==> src/rtl/cpu_pkg.sv <==
// cpu_pkg: shared fetch-stage types and constants
package cpu_pkg;
  typedef enum logic [1:0] {BOOT, FETCH, HOLD, FAULT} state_t;
  localparam int INSTR_W = 32;
  localparam int PC_STEP = 4;
  localparam logic [31:0] RESET_PC_DEF = 32'h0000_0000;
  localparam logic [31:0] NOP = 32'h0000_0013;
endpackage

==> src/rtl/ifetch_outreg.sv <==
// ifetch_outreg: one-entry instruction output register with valid/ready and flush
module ifetch_outreg import cpu_pkg::*; #(
  parameter int PC_W = 32
) (
  input  logic               clk,
  input  logic               rst,
  input  logic               flush,
  input  logic               load,
  input  logic               ready,
  input  logic [INSTR_W-1:0] din_instr,
  input  logic [PC_W-1:0]    din_pc,
  output logic               valid,
  output logic [INSTR_W-1:0] instr,
  output logic [PC_W-1:0]    pc
);
  // flush beats load; a transfer without a new load empties the entry
  always_ff @(posedge clk)
    if (rst) begin
      valid <= 1'b0;
      instr <= '0;
      pc <= '0;
    end else if (flush) valid <= 1'b0;
    else if (load) begin
      valid <= 1'b1;
      instr <= din_instr;
      pc <= din_pc;
    end else if (ready) valid <= 1'b0;
endmodule

==> src/rtl/ifetch_ctrl.sv <==
// ifetch_ctrl: pc sequencer and fetch FSM in front of instr_mem (optional perf counters: IFETCH_PERF_CNT_EN)
module ifetch_ctrl import cpu_pkg::*; #(
  parameter int PC_W = 32,
  parameter logic [PC_W-1:0] RESET_PC = PC_W'(RESET_PC_DEF),
  parameter int IMEM_DEPTH = 256
) (
  input  logic               clk,
  input  logic               rst,
  output logic [PC_W-1:0]    imem_addr,
  input  logic [INSTR_W-1:0] imem_rdata,
  input  logic               redirect_valid,
  input  logic [PC_W-1:0]    redirect_pc,
  output logic               if_valid,
  output logic [INSTR_W-1:0] if_instr,
  output logic [PC_W-1:0]    if_pc,
  input  logic               if_ready,
  output logic               fault,
  output logic [PC_W-1:0]    fault_pc
`ifdef IFETCH_PERF_CNT_EN
  ,
  output logic [31:0]        perf_fetched,
  output logic [31:0]        perf_stall
`endif
);
  state_t state, state_nx;
  logic [PC_W-1:0] pc;
  logic bad, cap, set_fault, flush;
  assign imem_addr = pc;
  assign bad = (pc[1:0] != 2'b00) || ({2'b00, pc[PC_W-1:2]} >= PC_W'(IMEM_DEPTH));
  // state register
  always_ff @(posedge clk)
    state <= rst ? BOOT : state_nx;
  // next state: FAULT is absorbing, redirect restarts fetch, stall parks in HOLD
  always_comb
    state_nx = state == FAULT ? FAULT :
               flush ? FETCH :
               state == BOOT ? FETCH :
               set_fault ? FAULT :
               (if_valid && !if_ready) ? HOLD : FETCH;
  // control outputs: redirect has priority over capture and fault
  always_comb begin
    flush = redirect_valid && state != FAULT;
    cap = !flush && (state == FETCH || state == HOLD) && !bad && (!if_valid || if_ready);
    set_fault = !flush && state == FETCH && bad;
  end
  // program counter and sticky fault capture
  always_ff @(posedge clk)
    if (rst) begin
      pc <= RESET_PC;
      fault <= 1'b0;
      fault_pc <= '0;
    end else begin
      pc <= flush ? redirect_pc : cap ? pc + PC_W'(PC_STEP) : pc;
      if (set_fault) begin
        fault <= 1'b1;
        fault_pc <= pc;
      end
    end
  ifetch_outreg #(.PC_W(PC_W)) u_outreg (
    .clk(clk),
    .rst(rst),
    .flush(flush),
    .load(cap),
    .ready(if_ready),
    .din_instr(imem_rdata),
    .din_pc(pc),
    .valid(if_valid),
    .instr(if_instr),
    .pc(if_pc)
  );
`ifdef IFETCH_PERF_CNT_EN
  // saturating capture and stall counters
  always_ff @(posedge clk)
    if (rst) begin
      perf_fetched <= '0;
      perf_stall <= '0;
    end else begin
      if (cap && perf_fetched != '1) perf_fetched <= perf_fetched + 32'd1;
      if (state == HOLD && perf_stall != '1) perf_stall <= perf_stall + 32'd1;
    end
`endif
endmodule
==> config.mk <==
export PLATFORM = asap7
export DESIGN_NAME = ifetch_ctrl
export DESIGN_NICKNAME = d
export VERILOG_FILES = /design/src/rtl/cpu_pkg.sv /design/src/rtl/ifetch_outreg.sv /design/src/rtl/ifetch_ctrl.sv
export SDC_FILE = /design/constraint.sdc
export NUM_CORES = 1
export LEC_CHECK = 0
export ABC_AREA = 1
export BUFFER_PORTS_ARGS = -buffer_cell BUFx2_ASAP7_75t_R
export CORE_MARGIN = 1
export CORE_UTILIZATION = 54
export CORNER = TC
export CTS_CLUSTER_DIAMETER = 8
export DETAILED_ROUTE_END_ITERATION = 6
export MAX_ROUTING_LAYER = M5
export PLACE_DENSITY = 0.95
export SKIP_CTS_REPAIR_TIMING = 1
export SYNTH_ARGS = -nofsm -noshare
export SYNTH_HDL_FRONTEND = slang
export SYNTH_SLANG_ARGS = --single-unit
==> constraint.sdc <==
# times in ps, capacitances in fF
create_clock -name clk -period 350 [get_ports clk]
set_input_delay 87.5 -clock clk [delete_from_list [all_inputs] [get_ports clk]]
set_output_delay 87.5 -clock clk [all_outputs]
set_load 0.5 [all_outputs]
==> results by group, run 1 <==
Outcome
  • Status: complete, but fails checks
  • Failing checks: max-slew violations

Routing
  • Initial DRT Pass Iterations: 4
  • DRC errors left: 0
  • Via density: roughly 6.1
  • WL per Instance: 1.770 um
  • Total number of vias: roughly 6300
  • WL M3: 856 um
  • Drt total wl: 1.811 mm
  • M4 WL: 217 um
  • M2 Wirelength: 658 um
  • Starting DRT DRC Count: ~200
  • ANT nets after route: 0

Synth
  • Post-Syn Area per Cell: 0.1248 sq um
  • Adder-cell area share of the yosys netlist: 0
  • Synth Instances: 726
  • Sequential fraction of the synthesis area: 0.4250
  • Synth cell types: 30
  • XOR/XNOR Fraction of Synth Area: 0.003542
  • Synth warn: 1
  • Top post-synthesis cells by area: DFFHQNx1, NAND2x1, AOI21x1
  • Synthesized area: 90.57 sq um
  • Largest family of logic cells by synthesized area: simple AND/OR/NAND/NOR gates
  • Top cell type's share of synthesized area: 0.4250
  • #FFs+latches synth: 132
  • Post-synth net total: a little under 800
  • Area share of and/or/nand/nor cells after synthesis: 0.2956
  • Post-synthesis compound-gate area fraction: 0.1608
  • Cell accounting for the most synthesized area: DFFHQNx1

Power and ir drop
  • Internal power: 0.8558 mW
  • PD cells: 10150 mW/mm^2
  • Part of the power in the clock network: 0.475
  • LEAKAGE: 104.7 nW
  • Power share of the combinational group: 0.108
  • NetSw: 0.2714 mW
  • Sw Ratio: 0.2408
  • Worst ir drop on vdd: 4162 uV
  • Seq pwr share: 0.417

Place
  • Worst slack, placed: 36.39 ps
  • Port bufs: about 200
  • DP HPWL: 1.363 mm
  • Gpl congestion: 0.6069

Timing
  • Crit share post-route: 0.8742
  • Worst setup margin: 44.02 ps
  • Tmin final: 306.0 ps
  • Fin. Hold Viols: 0
  • RSZ-0062 raised after global routing: false
  • WHS: 28.70 ps
  • Fin. max-slew vios: 38
  • Max_slew headroom: -0.1505
  • Setup total negative slack: 0 ps
  • Worst-margin pin slew: roughly 370 ps
  • Max Freq: roughly 3.3 GHz
  • Clock skew: 5.476 ps
  • Final setup fails: 0

Clocking
  • H-tree levels: 4
  • Clock root buffer master: BUFx4
  • Clock buffer depth: 2
  • Clock network latency to the later pin of the worst-skew pair: 83 ps
  • CTS tree: built
  • CTS Sinks: 132
  • CTS Buf Count: 17
  • Worst-path clk slew: approximately 15 ps

Cells and area
  • Multi-input logic area: 41.66 sq um
  • Area delta synth->final: 22.65%
  • Final layout net count: around 1000
  • Filler cell count: 785
  • Highest-count cells in the layout ignoring fill and taps: NAND2x1, BUFx2, INVx1
  • Number of antenna diodes: 0
  • Register area: roughly 38 sq um
  • Commonest non-fill, non-tap cell in the layout: NAND2x1
  • Layout cell share with drive strength beyond 1: 0.3089

Setup path
  • Crit path DAT: 374 ps
  • Crit. End Element: register
  • WP data required: 418 ps
  • Setup crit start kind: register
  • Peak fanout along the critical path: 46
  • WS Path Type: reg2reg

Global routing
  • Remaining global-route overflow: 0
  • Largest net degree at the start of global routing: 99
  • Number of global-route vias before repair: 6059
  • First-pass GRT wire length: 2.904 mm
  • Tot GR Track Use: 0.1308

Floorplanning
  • I/O pin total: slightly below 200
  • Die area: 223.5 sq um
  • Die width: between 10 and 15 um
  • Die Y: 14.95 um
  • Initial core utilization: 0.5530
  • Core Footprint: 163.8 sq um
  • Rows: 47

Worst hold path
  • HP Class: in2reg

Flow run
  • Max cap viols: 0
==> worst paths after layout <==
| check | from | to | slack [ps] | depth (start not counted) |
|---|---|---|---|---|
| worst max-delay path | state[0] | u_outreg.pc[19] | 44 | 8 |
| worst min-delay path | imem_rdata[13] | u_outreg.instr[13] | 29 | 3 |
| worst max register to register | state[0] | u_outreg.pc[19] | 44 | 8 |
| worst min register to register | u_outreg.pc[23] | u_outreg.pc[23] | 61 | 2 |
==> state kept, by name, indices dropped and copies added, names as in the netlist <==
register and cells:
u_outreg.valid 1, u_outreg.pc 32, imem_addr 32, state 2
u_outreg.instr 32, fault_pc 32, fault 1
==> cells by family after synthesis <==
| logic type | count (synthesis) |
|---|---|
| AND/OR/NAND/NOR | 287 |
| buffers and inverters | 179 |
| flip-flops | 132 |
| AO/OA/AOI/OAI | 126 |
| XOR/XNOR | 2 |
==> per-layer routing <==
metal | part of all wire | global-route usage | vias up
M1 | - | - | 2554
M2 | 0.36 | 0.2171 | 3247
M3 | 0.47 | 0.1937 | 394
M4 | 0.12 | 0.05037 | 96
M5 | 0.043 | 0.03123 | 0
M6 | 0 | - | 0
M7 | 0 | - | -
==> power groups by stage <==
stage	Sequential [mW]	Clock [mW]	Combinational, mW
5_1_grt	0.470	0.554	0.128
3_5_place_dp	0.484	0	0.121
3_3_place_gp	0.484	0	0.121
6_report	0.471	0.535	0.122
4_1_cts	0.471	0.537	0.122
2_1_floorplan	0.483	0	0.0893
==> worst max-delay path, cell delays in order (launching register included) <==
cell and delay (ps):
DFFHQNx1 66, INVx2 22, NAND2x2 17, AND3x4 29, NAND2x2 14, INVx3 12
NAND2x2 18, BUFx6f 42, AND3x2 47
==> cell usage after synthesis <==
cell,count
INVx2,4
NOR3x2,1
AND2x4,1
AOI211x1,1
OR4x1,1
DFFHQNx1,132
BUFx4f,2
NOR2x2,1
AND3x4,5
BUFx2,15
OR3x1,2
NAND3x1,1
BUFx12f,4
INVx1,135
OA21x2,5
AOI21x1,100
OAI21x1,14
NOR3x1,2
AND3x1,8
AO21x1,5
NAND2x2,5
XOR2x2,2
AND3x2,16
INVx3,3
OAI22x1,1
BUFx6f,5
NAND2x1,214
BUFx3,11
AND2x2,3
NOR2x1,27
==> cell type report <==
| cell class | count | area share |
|---|---|---|
| inverter | 142 | 0.05736 |
| sequential | 132 | 0.3465 |
| tap | 94 | 0.02468 |
| clock inverter | 6 | 0.004856 |
| multi-input combinational | 415 | 0.3750 |
| clock buffer | 26 | 0.05079 |
| timing repair buffer | 208 | 0.1408 |
==> stage by stage <==
step	utilization	power (mW)	area, sq um	cells
floorplan	-	0.5727	90.57	726
global placement	0.6405	0.6046	104.9	991
detailed placement	0.6405	0.6053	104.9	991
CTS	0.6783	1.129	111.1	1023
global route	0.6783	1.152	111.1	1023
finish	0.6783	1.127	111.1	1023
(Power assumes the default switching activity.)
==> run 2: changes to the inputs <==
Settings changed: CELL_PAD_IN_SITES_DETAIL_PLACEMENT set to 1, CELL_PAD_IN_SITES_GLOBAL_PLACEMENT set to 1, CORE_UTILIZATION 54 to 41, PLACE_DENSITY 0.95 to 0.94.
==> results by group, run 2 (same netlist as run 1, synthesis figures left out) <==
Setup path
  • Peak fanout along the critical path: 5
  • Crit path DAT: 216 ps
  • Setup crit start kind: register
  • R2R Setup Slk: 57 ps
  • Crit. End Element: primary output
  • Reg2reg end: fault_pc[9]
  • WS Path Type: reg2out
  • Worst R2R Start: imem_addr[10]
  • WP data required: around 260 ps
  • Worst r2r path cells: 9

Timing
  • Max_slew headroom: 0.2627
  • Setup total negative slack: 0 ps
  • Tmin final: 303.5 ps
  • RSZ-0062 raised after global routing: false
  • Worst-margin pin slew: 235.9 ps
  • Crit share post-route: 0.8673
  • Max Freq: roughly 3.3 GHz
  • Clock skew: 7.585 ps
  • Fin. max-slew vios: 0
  • Final setup fails: 0
  • Worst setup margin: 46.46 ps
  • Fin. Hold Viols: 0

Cells and area
  • Commonest non-fill, non-tap cell in the layout: NAND2x1
  • Highest-count cells in the layout ignoring fill and taps: NAND2x1, BUFx2, INVx1
  • Filler cell count: 1548
  • Area delta synth->final: 24.47%
  • Final layout net count: about 1000
  • Layout cell share with drive strength beyond 1: 0.3093
  • Number of antenna diodes: 0

Global routing
  • Number of global-route vias before repair: 6377
  • Tot GR Track Use: 0.1127
  • Largest net degree at the start of global routing: a little under 100
  • Remaining global-route overflow: 0
  • First-pass GRT wire length: 3.133 mm

Clocking
  • Clock root buffer master: BUFx4
  • Worst-path clk slew: 17 ps
  • CTS tree: built
  • Clock network latency to the later pin of the worst-skew pair: 86 ps
  • CTS Buf Count: 17
  • H-tree levels: 4
  • Clock buffer depth: 2
  • CTS Sinks: 132

Place
  • Port bufs: 197
  • Gpl congestion: roughly 0.6
  • DP HPWL: 1.523 mm
  • Worst slack, placed: about 46 ps

Power and ir drop
  • PD cells: around 11000 mW/mm^2
  • NetSw: between 0.2 and 0.3 mW
  • Internal power: about 0.9 mW
  • Part of the power in the clock network: 0.502
  • LEAKAGE: roughly 110 nW
  • Sw Ratio: 0.2410
  • Seq pwr share: 0.395
  • Power share of the combinational group: 0.103
  • Worst ir drop on vdd: 3589 uV

Floorplanning
  • I/O pin total: 198
  • Core Footprint: between 200 and 250 sq um
  • Die Y: 16.86 um
  • Die width: 16.86 um
  • Die area: 284.3 sq um
  • Rows: 54
  • Initial core utilization: 0.4198

Outcome
  • Status: finished clean

Worst hold path
  • HP Class: in2reg
  • Hold path depth: 2
  • WHS Endpoint: u_outreg.instr[27]
  • HP Start: rst

Routing
  • Drt total wl: roughly 2.0 mm
  • Via density: 6.070
  • Total number of vias: 6307
  • ANT nets after route: 0
  • Initial DRT Pass Iterations: 2
  • DRC errors left: 0
  • WL per Instance: 1.929 um
  • Starting DRT DRC Count: 59

Flow run
  • Max cap viols: 0
run 2: power by group through the flow:
stage	sequential, mW	clock [mW]	combinational [mW]
floorplan	0.483	0	0.0893
global placement	0.484	0	0.122
detailed placement	0.484	0	0.123
CTS	0.470	0.603	0.124
global route	0.470	0.619	0.130
finish	0.470	0.598	0.122
run 2: per-layer routing:
layer | wire length (um) | up-vias | GRT usage | share of wire
M1 | - | 2558 | - | -
M2 | 745 | 3308 | 0.1766 | 0.37
M3 | 929 | 345 | 0.1697 | 0.46
M4 | 235 | 96 | 0.04931 | 0.12
M5 | 93 | 0 | 0.02941 | 0.046
M6 | 0 | 0 | - | 0
M7 | 0 | - | - | 0
run 2: worst max-delay path by stage:
| stage | startpoint | to | slack, ps | cells past startpoint |
|---|---|---|---|---|
| finish | imem_addr[5] | imem_addr[5] | 46 | 2 |
| global route | imem_addr[8] | imem_addr[8] | 35 | 2 |
| CTS | imem_addr[5] | imem_addr[5] | 44 | 2 |
| detailed placement | redirect_valid | u_outreg.pc[30] | 46 | 8 |
| global placement | redirect_valid | u_outreg.pc[29] | 50 | 8 |
| floorplan | state[0] | u_outreg.pc[0] | 88 | 9 |
run 2: worst max-delay path, stage by stage, from the launching register on:
cell      delay, ps
DFFHQNx1         62
INVx1            39
BUFx2            29
run 2: through the flow:
| stage | power (mW) | hold slack, ps | utilization | area [sq um] | std cells |
|---|---|---|---|---|---|
| floorplan | 0.5727 | 59.45 | - | 90.57 | 726 |
| global placement | 0.6063 | 61.37 | 0.4895 | 105.6 | 1007 |
| detailed placement | 0.6076 | 61.54 | 0.4895 | 105.6 | 1007 |
| CTS | 1.197 | 21.05 | 0.5226 | 112.7 | 1039 |
| global route | 1.218 | 15.88 | 0.5226 | 112.7 | 1039 |
| finish | 1.190 | 20.47 | 0.5226 | 112.7 | 1039 |
run 2: area by class of cell:
class                           count  area, sq um  area share
Multi-Input combinational cell    415        41.66      0.3695
Sequential cell                   132        38.49      0.3414
Timing Repair Buffer              210        15.94      0.1414
Inverter                          142        6.357     0.05639
Clock buffer                       26        6.284     0.05574
Tap cell                          108        3.149     0.02794
Clock inverter                      6       0.8602    0.007631
==> run 3: changes to the inputs <==
Settings changed: BUFFER_PORTS_ARGS -buffer_cell BUFx2_ASAP7_75t_R to unset, CORE_UTILIZATION 41 to 48, DONT_BUFFER_PORTS set to 1, PLACE_DENSITY 0.94 to 0.93.
==> results by group, run 3 (same netlist as run 1, synthesis figures left out) <==
Cells and area
  • Commonest non-fill, non-tap cell in the layout: NAND2x1
  • Util after Layout: 0.5206
  • Final layout net count: ~800
  • Number of antenna diodes: 0
  • Layout cell share with drive strength beyond 1: 0.1192
  • Fin cells: 830
  • Highest-count cells in the layout ignoring fill and taps: NAND2x1, INVx1, DFFHQNx1
  • Area delta synth->final: 6.004%

Timing
  • Worst setup margin: roughly 48 ps
  • Setup total negative slack: 0 ps
  • Worst-margin pin slew: roughly 430 ps
  • Final setup fails: 0
  • Max_slew headroom: -0.3417
  • RSZ-0062 raised after global routing: false
  • Tmin final: between 300 and 400 ps
  • Max Freq: 3.310 GHz
  • Fin. Hold Viols: 0
  • Clock skew: 5.611 ps
  • Fin. max-slew vios: 72
  • Crit share post-route: 0.8633

Routing
  • DRC errors left: 0
  • Drt total wl: 1.871 mm
  • Total number of vias: 5457
  • Starting DRT DRC Count: 72
  • ANT nets after route: 0
  • Initial DRT Pass Iterations: 2
  • WL per Instance: 2.254 um
  • Via density: between 6 and 7

Clocking
  • Worst-path clk slew: around 15 ps
  • CTS Buf Count: 17
  • CTS Sinks: 132
  • Clock network latency to the later pin of the worst-skew pair: 83 ps
  • Clock buffer depth: 2
  • CTS tree: built
  • H-tree levels: 4
  • Clock root buffer master: BUFx4

Setup path
  • Top delay family on crit path: simple AND/OR/NAND/NOR gates
  • CP max-delay cell: DFFHQNx1
  • Worst R2R Start: imem_addr[10]
  • Peak fanout along the critical path: 65
  • WP data required: 418 ps
  • Worst r2r path cells: 7
  • Max stage delay on crit path: 64 ps
  • Crit path DAT: 370 ps
  • Reg2reg end: u_outreg.pc[30]
  • Crit path buffers/inverters: 1
  • Cell repeated most along the worst path: NAND2x2
  • Setup crit start kind: register
  • WS Path Type: reg2reg
  • CP Cell Sequence: NAND2x1 > NOR2x1 > NAND2x2 > NOR3x2 > NAND2x2 > BUFx10 > AND3x2
  • Crit. End Element: register
  • R2R Setup Slk: 48 ps

Flow run
  • Max cap viols: 0

Global routing
  • Remaining global-route overflow: 0
  • Number of global-route vias before repair: 5568
  • Most used routing layer: M3
  • First-pass GRT wire length: roughly 2.9 mm
  • Largest net degree at the start of global routing: 100
  • Tot GR Track Use: 0.1213
  • GR M2 Demand/Resource: 0.1648
  • GR Util M4: 0.05700
  • GR Util M3: 0.1862

Power and ir drop
  • PD cells: about 11000 mW/mm^2
  • Worst ir drop on vdd: 4041 uV
  • LEAKAGE: 82.57 nW
  • Total power: 1.044 mW

Floorplanning
  • I/O pin total: 198
  • Core Footprint: 184.4 sq um
  • Die width: 15.74 um
  • Rows: 50
  • Initial core utilization: 0.4911
  • Die area: 247.6 sq um
  • Die Y: 15.74 um

Worst hold path
  • WHS Endpoint: u_outreg.instr[25]
  • HP Class: in2reg
  • HP Start: rst
  • Hold path depth: 1

Outcome
  • Failing checks: max-slew violations
  • Status: complete, but fails checks

Place
  • Worst slack, placed: 49.40 ps
  • DP HPWL: roughly 1.4 mm
  • Port bufs: 0
  • Dpl cells: between 700 and 800
  • Gpl congestion: 0.5825
## run 3: cell count changes in the layout (fill, tap and decap cells not counted), moves of 3 or more
cell,delta
BUFx2,-195
INVx3,+4
BUFx10,-3
BUFx24,-3
## run 3: how the worst max path moves through the flow
stage                      end           from  slack, ps  cells after the start
2_1_floorplan   u_outreg.pc[0]       state[0]         88                      9
3_3_place_gp    u_outreg.pc[0]       state[0]         61                      8
3_5_place_dp   u_outreg.pc[27]  imem_addr[10]         49                      7
4_1_cts        u_outreg.pc[27]  imem_addr[10]         50                      7
5_1_grt        u_outreg.pc[30]  imem_addr[10]         35                      7
6_report       u_outreg.pc[30]  imem_addr[10]         48                      7
## run 3: layer usage
layer,part of all wire,wire length (um)
M7,0,0
M6,0,0
M5,0.086,160
M4,0.13,244
M3,0.48,889
M2,0.31,577
## run 3: area by class of cell
cell class / count / area [sq um]
Sequential cell: 132 / 38.49
Tap cell: 100 / 2.916
Timing Repair Buffer: 9 / 1.021
Clock buffer: 24 / 4.870
Inverter: 142 / 6.357
Clock inverter: 8 / 0.6998
Fill cell: 1208 / 88.43
Multi-Input combinational cell: 415 / 41.66
## run 3: worst reg2reg max path, delay by kind of cell (launching register included)
family                 cells  stage delay, ps
buffers and inverters      1              38
DFF                        1              64
and+or+nand+nor            6             187
## run 3: report_power, final
part	total (mW)	switching, mW	leakage [nW]	internal (mW)
combinational	0.0874	0.0588	45.4	0.0286
clock	0.486	0.188	8.07	0.297
sequential	0.471	0.00747	29.1	0.463
## run 3: metrics by stage
step	hold WS, ps	instance area, sq um
after global routing	2.084	96.01
final	5.879	96.01
after CTS	3.552	96.01
after global placement	62.52	90.44
after floorplan	59.45	90.57
after detailed placement	63.52	90.44
